**src/rtl/demux32_8.sv**
```systemverilog
// ---------------------------------------------------------------------------
// demux32_8 : 32-bit word to 8-bit byte serializer.
//
// Each accepted word is sent as four bytes, most significant byte first. A
// one-word holding register lets the next word be taken while the current
// one is still going out, so words offered back to back leave as a
// continuous byte stream.
//
// Handshake: a word moves into the block on a rising clk_4f edge where
// valid_in=1 and ready_out=1. ready_out is a flop and never depends on
// valid_in in the same cycle. Once a word is offered, data_in and valid_in
// stay stable until it is taken. On the output side every cycle with
// valid_out=1 carries one byte; there is no back-pressure.
//
// Ports:
//   clk_4f     in   1  byte-rate clock, rising edge
//   reset_L    in   1  asynchronous reset, active low
//   data_in    in  32  word to serialize, data_in[31:24] goes out first
//   valid_in   in   1  data_in holds a word this cycle
//   ready_out  out  1  block can accept a word this cycle
//   data_out   out  8  serialized byte (idle byte when valid_out=0)
//   valid_out  out  1  data_out carries a byte
//   last_out   out  1  data_out is byte 0 of its word
//   state_dbg  out  2  current FSM state (0 IDLE, 1 SEND, 2 SEND_HOLD)
//
// Configuration macro: IDLE_BC_EN -- when defined, the idle byte is 8'hBC
// instead of 8'h00. It applies during reset as well.
// ---------------------------------------------------------------------------
module demux32_8 (
    input  logic        clk_4f,
    input  logic        reset_L,
    input  logic [31:0] data_in,
    input  logic        valid_in,
    output logic        ready_out,
    output logic [7:0]  data_out,
    output logic        valid_out,
    output logic        last_out,
    output logic [1:0]  state_dbg
);

`ifdef IDLE_BC_EN
    localparam logic [7:0] IDLE_BYTE = 8'hBC;
`else
    localparam logic [7:0] IDLE_BYTE = 8'h00;
`endif

    typedef enum logic [1:0] {
        IDLE      = 2'd0,
        SEND      = 2'd1,
        SEND_HOLD = 2'd2
    } state_t;

    state_t      state_q, state_n;
    logic [31:0] shift_q, shift_n;
    logic [1:0]  rem_q, rem_n;
    logic [31:0] hold_q, hold_n;
    logic        hold_v_q, hold_v_n;
    logic        ready_q, ready_n;
    logic [7:0]  dout_q, dout_n;
    logic        vout_q, vout_n;
    logic        last_q, last_n;
    logic        accept;

    assign accept = valid_in & ready_q;

    always_comb begin
        shift_n  = shift_q;
        rem_n    = rem_q;
        hold_n   = hold_q;
        hold_v_n = hold_v_q;
        dout_n   = IDLE_BYTE;
        vout_n   = 1'b0;
        last_n   = 1'b0;

        if (rem_q != 2'd0) begin
            // Bytes of the current word still pending in the shifter.
            dout_n  = shift_q[31:24];
            shift_n = {shift_q[23:0], 8'h00};
            rem_n   = rem_q - 2'd1;
            vout_n  = 1'b1;
            last_n  = (rem_q == 2'd1);
            if (accept) begin
                hold_n   = data_in;
                hold_v_n = 1'b1;
            end
        end else if (hold_v_q) begin
            // Held word starts straight away; ready_q is low here so no
            // new word can arrive on this edge.
            dout_n   = hold_q[31:24];
            shift_n  = {hold_q[23:0], 8'h00};
            rem_n    = 2'd3;
            hold_v_n = 1'b0;
            vout_n   = 1'b1;
        end else if (accept) begin
            // Nothing pending: the first byte bypasses the shifter.
            dout_n  = data_in[31:24];
            shift_n = {data_in[23:0], 8'h00};
            rem_n   = 2'd3;
            vout_n  = 1'b1;
        end

        ready_n = ~hold_v_n;

        if (hold_v_n)
            state_n = SEND_HOLD;
        else if ((rem_n != 2'd0) || vout_n)
            state_n = SEND;
        else
            state_n = IDLE;
    end

    always_ff @(posedge clk_4f or negedge reset_L) begin
        if (!reset_L) begin
            state_q  <= IDLE;
            shift_q  <= 32'h0;
            rem_q    <= 2'd0;
            hold_q   <= 32'h0;
            hold_v_q <= 1'b0;
            ready_q  <= 1'b0;
            dout_q   <= IDLE_BYTE;
            vout_q   <= 1'b0;
            last_q   <= 1'b0;
        end else begin
            state_q  <= state_n;
            shift_q  <= shift_n;
            rem_q    <= rem_n;
            hold_q   <= hold_n;
            hold_v_q <= hold_v_n;
            ready_q  <= ready_n;
            dout_q   <= dout_n;
            vout_q   <= vout_n;
            last_q   <= last_n;
        end
    end

    assign ready_out = ready_q;
    assign data_out  = dout_q;
    assign valid_out = vout_q;
    assign last_out  = last_q;
    assign state_dbg = state_q;

endmodule

```
**config.mk**
```make
export PLATFORM = asap7
export DESIGN_NAME = demux32_8
export DESIGN_NICKNAME = d
export VERILOG_FILES = /design/src/rtl/demux32_8.sv
export SDC_FILE = /design/constraint.sdc
export NUM_CORES = 1
export LEC_CHECK = 0
export BUFFER_PORTS_ARGS = -buffer_cell BUFx2_ASAP7_75t_R
export CORE_MARGIN = 1.5
export CORE_UTILIZATION = 52
export CORNER = BC
export CTS_CLUSTER_DIAMETER = 40
export DETAILED_ROUTE_END_ITERATION = 7
export GPL_TIMING_DRIVEN = 0
export PLACE_DENSITY = 0.83
export SLEW_MARGIN = 20
export SYNTH_ARGS = -nofsm -noshare
export SYNTH_HDL_FRONTEND = slang
export SYNTH_SLANG_ARGS = --single-unit
```
**constraint.sdc**
```tcl
# times in ps, capacitances in fF
create_clock -name clk_4f -period 230 [get_ports clk_4f]
set_clock_uncertainty 15 [all_clocks]
set_input_delay 11.5 -clock clk_4f [delete_from_list [all_inputs] [get_ports clk_4f]]
set_output_delay 11.5 -clock clk_4f [all_outputs]
set_load 3 [all_outputs]
```
Word level (Yosys, flattened, before mapping)
Cells that the tools add are included.

operators by class
  reduce and logical (&&, ||, !) cells = 5
  div/mod/pow operators = 0
  bitwise operators = 2
  mux-type cells = 17
  multiply operators = 0
  shift-type cells = 0
  magnitude comparators = 0
  equal/unequal tests = 1
  add/subtract/negate cells = 1

operators by type and width
  cell                 number
  $mux 32              3
  $mux 8               3
  $mux 2               4
  $mux 1               7
  $reduce_bool 2->1    2
  $reduce_bool 3->1    1
  $eq 2x1->1 const B   1
  $reduce_and 2->1     1
  $sub 2x1->2 const B  1
  $and 1x1->1          1
  $logic_or 1x1->1     1
  $not 1->1            1

storage, ports and cells
  memory bits (read-only) = 0
  logic and storage cells = 35
  bits in writable memories = 0
  output and inout bits = 13
  input port bits = 35
  memories = 0
  flip-flop bits (word level) = 80
  bits in latches = 0

Logic depth before layout (Yosys ltp)
Gate-level depths: netlist of the first run.

  depth in word-level cells = 8
  mapped depth = 6
  mapped depth without buffers = 4

Least setup slack after synthesis of the first run
OpenSTA, ideal clock, no wires.

  path kind = reg-to-reg
  start point = register rem_q[0]
  end point = register hold_q[29]
  period minus slack after synthesis = 188.5 ps
  stages on the path, launching flop included = 7
  library setup time = 14.6 ps
  buffers on the path = 2
  arrival time = 158.8 ps
  data required time = 200.4 ps
  setup slack = 41.5 ps
  path through = DFFASRHQNx1 AND2x4 OR3x1 BUFx6f BUFx6f NAND2x1 OA21x2

between the ends
  cells in the longest elaborated chain, start to end = 2

RTL lines
  what                               RTL line  RTL
  start: declaration                 55        logic [1:0] rem_q, rem_n;
  start signal: assignment           126       rem_q <= rem_n;
  $reduce_bool 2->1                  75        if (rem_q != 2'd0) begin
  $reduce_and 2->1 (no source line)  n/a
  end signal: assignment             127       hold_q <= hold_n;
  end: declaration                   56        logic [31:0] hold_q, hold_n;

Every way passes these cells.
A chain may end at the register's enable or synchronous reset.

Final worst setup path of the first run
  start point = register rem_q[0]
  end point = register hold_q[22]

Same word-level chain as after synthesis.

==> results of run 1 <==
==> logic make-up (layout without fill, tap and decap cells) <==
logic type                count (synthesis)  count (layout)  share of synthesized area (%)
AOI/OAI and AO/OA                       115             115                           25.3
xor gates and xnor gates                  1               1                          0.317
buffers and inverters                    49             248                           6.80
DFF                                      71              71                           53.2
other                                     1              71                         0.0865
and+or+nand+nor                          82              82                           14.3
==> metal layers <==
layer	GRT usage (%)	vias up	share of wire [%]
M7	0	-	0
M6	0	0	0
M5	2.62	0	3.2
M4	1.78	36	7.9
M3	17.7	245	54
M2	17.2	2230	35
M1	-	1538	-
==> power breakdown <==
part	switching, mW	total, mW	internal, mW
Sequential	0.153	0.925	0.772
Combinational	0.701	1.46	0.761
Clock	0.167	0.298	0.131
==> what timing repair did <==
action | CTS | global route
gates resized for setup | 0 | 0
endpoints found under the hold margin | 67 | 69
setup endpoints to repair | 0 | 0
hold buffers | 105 | 30
setup buffers | 0 | 0
==> cell type report <==
cell class / count / area share, %
tap: 72 / 2.95
buffer: 25 / 3.30
clock inverter: 2 / 0.225
timing repair buffer: 184 / 19.6
tie: 71 / 4.37
clock buffer: 13 / 1.84
inverter: 24 / 1.54
sequential: 71 / 37.8
multi-input combinational: 198 / 28.4
==> worst max-delay path, cell delays in order (launching register included) <==
cell and delay (ps):
DFFASRHQNx1 59, AND2x4 26, OR3x1 25, BUFx6f 18
BUFx6f 21, NAND2x1 10, OA21x2 17, BUFx2 13
==> sequential cells by signal, summed over array words and instances (netlist names) <==
register and cells:
valid_out 1, data_out 8, shift_q 24, hold_v_q 1, last_out 1, hold_q 32, ready_out 1, state_dbg 1
rem_q 2
==> Yosys cell counts, drive strengths merged <==
library cell / instances / area (um^2)
AND2: 4 / 0.408
AND3: 8 / 0.700
AO21: 34 / 2.99
AOI211: 7 / 1.22
AOI22: 1 / 0.146
BUF: 25 / 2.35
DFFASRHQN: 71 / 26.9
INV: 24 / 1.09
NAND2: 58 / 5.07
NOR2: 11 / 0.962
OA21: 35 / 3.57
OA211: 23 / 2.68
OAI22: 15 / 2.19
OR3: 1 / 0.0875
TIEHI: 1 / 0.0437
XNOR2: 1 / 0.160
==> worst min path at each step <==
stage                start     endpoint  slack (ps)  cells after the start
4_1_cts         data_in[3]    hold_q[3]          -2                      5
6_report       data_in[23]   hold_q[23]           2                      5
3_5_place_dp   data_in[26]   hold_q[26]          14                      2
2_1_floorplan      reset_L  data_out[0]         -20                      0
3_3_place_gp    data_in[0]    hold_q[0]          14                      2
5_1_grt        data_in[23]   hold_q[23]         0.7                      5
==> results.txt, run 1 <==
hpwl dp = 703 um
Max transition margin = 84.2%
critical path arrival = 241 ps
largest net degree at the start of global routing = 72
Placed Cells incl. Taps = 508
Final setup viols = 0
worst-path fanout max = 10
worst reg2reg endpoint = hold_q[22]
Slew Viols, Final = 0
Design Power = 2.68 mW
period utilisation layout = 96.6%
drt via density = 6.13
TritonCTS clock tree = built
sequential area share after synthesis = 53.2%
Max Cap Viol = 0
status = complete, no violations
Final nets = 619
die area = 165 um^2
most frequent cells in the layout = BUFx2, DFFASRHQNx1, TIEHIx1
clk sinks = 71
FMAX = 4500 MHz
first-pass GRT wire length = 1740 um
gr usage total = 8.10%
Core ar. = 95.5 um^2
Hold Path Class = input port to flip-flop
Final Cell Area = 71.1 um^2
Final GP Congestion = 0.587
io pins = 48
final core occ = 74.5%
leak pwr = 33.4 nW
fill count = 433
First-pass DRT Iterations = 4
Worst-path clk slew = 26 ps
final worst-path setup slack = 7.78 ps
Starting Density = 53.0%
R2R depth = 7
Yosys reg bits = 71
share of cells above drive strength 1 = 49.1%
M2 WL = 397 um
die width = 12.9 um
wire length on M3 = 604 um
Pwr Density = 37,700 mW/mm^2
setup TNS = 0 ps
kind of critical path = flip-flop to flip-flop
footprint of the multi-input gates = 20.2 um^2
row count = 36
Clk Latency, worst-skew pair = 46 ps
Post-Place Cell Area = 59.2 um^2
final hold violation count = 0
crit path capture = hold_q[22]
CTS H-tree lvls = 3
Slew @ Worst Pin = 50.5 ps
most common cell after layout, fill and taps aside = BUFx2
post-synthesis cell type count = 21
Area Overhead vs Synth = 40.6%
CP endpoint kind = flip-flop
worst path required time = 249 ps
R2R Setup Slk = 8 ps
RSZ-0062 raised after global routing = no
Residual DRC = 0
sequential cell area = 26.9 um^2
grt total ovfl = 0
Place WS = 28.2 ps
Antenna Nets Post-Route = 0
port bufs = 47
post-synthesis cell count = 319
number of synthesis warnings = 1
1st-iter DRT viols = 102
routed wire length = 1130 um
final hold slack = 1.94 ps
average cell area after synthesis = 0.159 um^2
total CTS buffers = 9
deepest clock path buffer count = 2
M4 WL = 89 um
CP Launch Type = flip-flop
Die Y-Extent = 12.9 um
DR vias = 4,049
vias in the first global route = 3,695
min Tclk post-route = 222 ps
FF-to-FF Start = rem_q[0]
synthesized cell area = 50.6 um^2
final non-filler cell total = 660
Critical path origin = rem_q[0]
CTS root buf = BUFx2
Peak supply drop = 0.0111 V
diode count = 0
routed length per instance = 1.71 um
Power figures use the tool's default switching activity.
==> run 2: changes to the inputs <==
--- a/config.mk
+++ b/config.mk
@@ -12,7 +12,7 @@
 export CTS_CLUSTER_DIAMETER = 40
 export DETAILED_ROUTE_END_ITERATION = 7
 export GPL_TIMING_DRIVEN = 0
-export PLACE_DENSITY = 0.83
+export PLACE_DENSITY_LB_ADDON = 0.05
 export SLEW_MARGIN = 20
 export SYNTH_ARGS = -nofsm -noshare
 export SYNTH_HDL_FRONTEND = slang
==> run 2 against run 1 <==
Net effect:
- first-iteration DRC count grew 7.8%
- hold slack gained 1.1 ps
- utilization shrank 0.092 points
- cell count grew 0.15%
==> results.txt, run 2 (synthesis gave the netlist of run 1 again) <==
drt via density = 6.09 (-0.69%)
worst path required time = 249 ps (about the same)
1st-iter DRT viols = 110 (+7.8%)
share of cells above drive strength 1 = 49.2% (+0.086 points)
Worst-path clk slew = 28 ps (+2 ps)
Residual DRC = 0 (unchanged)
Post-Place Cell Area = 59.2 um^2 (unchanged)
CTS root buf = BUFx2
RSZ-0062 raised after global routing = no
First-pass DRT Iterations = 3 (-1)
critical path arrival = 242 ps (about the same)
Core ar. = 95.5 um^2 (unchanged)
Hold Path Class = input port to flip-flop
Pwr Density = 37,400 mW/mm^2 (-0.81%)
Slew @ Worst Pin = 60.2 ps (+9.65 ps)
DR vias = 4,027 (-0.54%)
row count = 36 (unchanged)
first-pass GRT wire length = 1750 um (+0.46%)
die area = 165 um^2 (unchanged)
R2R Setup Slk = 7 ps (about the same)
Post-CTS Resized = 0 (unchanged)
CP endpoint kind = flip-flop
Starting Density = 53.0% (unchanged)
total CTS buffers = 9 (unchanged)
Setup Fix Bufs, Post-CTS = 0 (unchanged)
R2R depth = 7 (unchanged)
port bufs = 47 (unchanged)
FF-to-FF Start = rem_q[0]
most frequent cells in the layout = BUFx2, DFFASRHQNx1, TIEHIx1
CTS H-tree lvls = 3 (unchanged)
Antenna Nets Post-Route = 0 (unchanged)
Peak supply drop = 0.0109 V (-1.3%)
Area Overhead vs Synth = 40.4%
Final Cell Area = 71.0 um^2 (-0.12%)
Slew Viols, Final = 0 (unchanged)
clk sinks = 71 (unchanged)
min Tclk post-route = 223 ps (+0.679 ps)
crit-path max cell delay = 60 ps (about the same)
Critical path origin = rem_q[0]
Design Power = 2.66 mW (-0.94%)
CP max stage cell = DFFASRHQNx1
Top reg by flops = hold_q
CP dominant cell by count = BUFx6f
Max Cap Viol = 0 (unchanged)
max reg flops = 32 (unchanged)
TritonCTS clock tree = built
WP depth = 7 (unchanged)
CTS hold repair buffers = 106 (+0.95%)
Final nets = 619 (unchanged)
CP Launch Type = flip-flop
Die Y-Extent = 12.9 um (unchanged)
worst path bufs/invs = 3 (unchanged)
diode count = 0 (unchanged)
worst path cell trace = AND2x4 > OR3x1 > BUFx6f > BUFx6f > NAND2x1 > OA21x2 > BUFx2
most common cell after layout, fill and taps aside = BUFx2
Place WS = 26.9 ps (-1.22 ps)
final worst-path setup slack = 7.10 ps (-0.679 ps)
deepest clock path buffer count = 2 (unchanged)
Clk Latency, worst-skew pair = 48 ps (about the same)
hpwl dp = 709 um (+0.77%)
kind of critical path = flip-flop to flip-flop
setup TNS = 0 ps (unchanged)
routed wire length = 1120 um (-0.80%)
final hold violation count = 0 (unchanged)
FMAX = 4490 MHz (-0.30%)
largest net degree at the start of global routing = 72 (unchanged)
routed length per instance = 1.69 um (-0.95%)
io pins = 48 (unchanged)
worst reg2reg endpoint = hold_q[24]
worst-path fanout max = 10 (unchanged)
leak pwr = 33.3 nW (-0.37%)
critical path's top delay family = simple AND/OR/NAND/NOR gates
vias in the first global route = 3,696 (+0.027%)
gr usage total = 8.13% (+0.026 points)
Max transition margin = 81.2% (-3.0 points)
grt total ovfl = 0 (unchanged)
status = complete, no violations
die width = 12.9 um (unchanged)
period utilisation layout = 96.9% (+0.30 points)
Final setup viols = 0 (unchanged)
Hold Path Stages = 6 (+1)
crit path capture = hold_q[24]
Final GP Congestion = 0.572 (-2.5%)
[run 2: cell types whose count changed in the layout (fill, tap and decap cells not counted), sizes merged]
cell / previous run / this run
INV: 26 / 29
BUF: 222 / 220
[run 2: layer usage]
| layer | vias up | wire (um) | GRT usage [%] |
|---|---|---|---|
| M1 | 1539 | - | - |
| M2 | 2241 | 419 | 17.8 |
| M3 | 214 | 585 | 17.0 |
| M4 | 33 | 84 | 2.00 |
| M5 | 0 | 31 | 2.82 |
| M6 | 0 | 0 | 0 |
| M7 | - | 0 | 0 |
[run 2: power by group]
group	total, mW	internal, mW	switching, mW	leakage, nW
Combinational	1.46	0.761	0.698	24.0
Sequential	0.923	0.772	0.151	8.31
Clock	0.277	0.104	0.174	0.957
Total	2.66	1.64	1.02	33.3
[run 2: layout make-up]
cell class | count | area, um^2
Clock buffer | 11 | 1.01
Clock inverter | 5 | 0.379
Timing Repair Buffer | 184 | 13.9
Multi-Input combinational cell | 198 | 20.2
Buffer | 25 | 2.35
Inverter | 24 | 1.09
Tap cell | 72 | 2.10
Tie cell | 71 | 3.11
Sequential cell | 71 | 26.9
Fill cell | 480 | 24.5
[run 2: worst register-to-register path: stages, from the launching register on]
cell	delay (ps)
DFFASRHQNx1	60
AND2x4	28
OR3x1	25
BUFx6f	17
BUFx6f	26
NAND2x1	11
OA21x2	17
BUFx2	12
[run 2: stage by stage]
step	std cells	utilization [%]	hold WS, ps
after detailed placement	508	62.0	13.9
after global routing	661	74.4	1.71
after CTS	630	71.5	-3.76
after floorplan	389	-	-20.4
after global placement	508	62.0	13.9
final	661	74.4	3.00
[run 2: how the worst min path moves through the flow]
stage / startpoint / endpoint
floorplan: reset_L / data_out[0]
global placement: data_in[31] / hold_q[31]
detailed placement: data_in[31] / hold_q[31]
CTS: data_in[18] / hold_q[18]
global route: valid_in / valid_out
finish: valid_in / valid_out
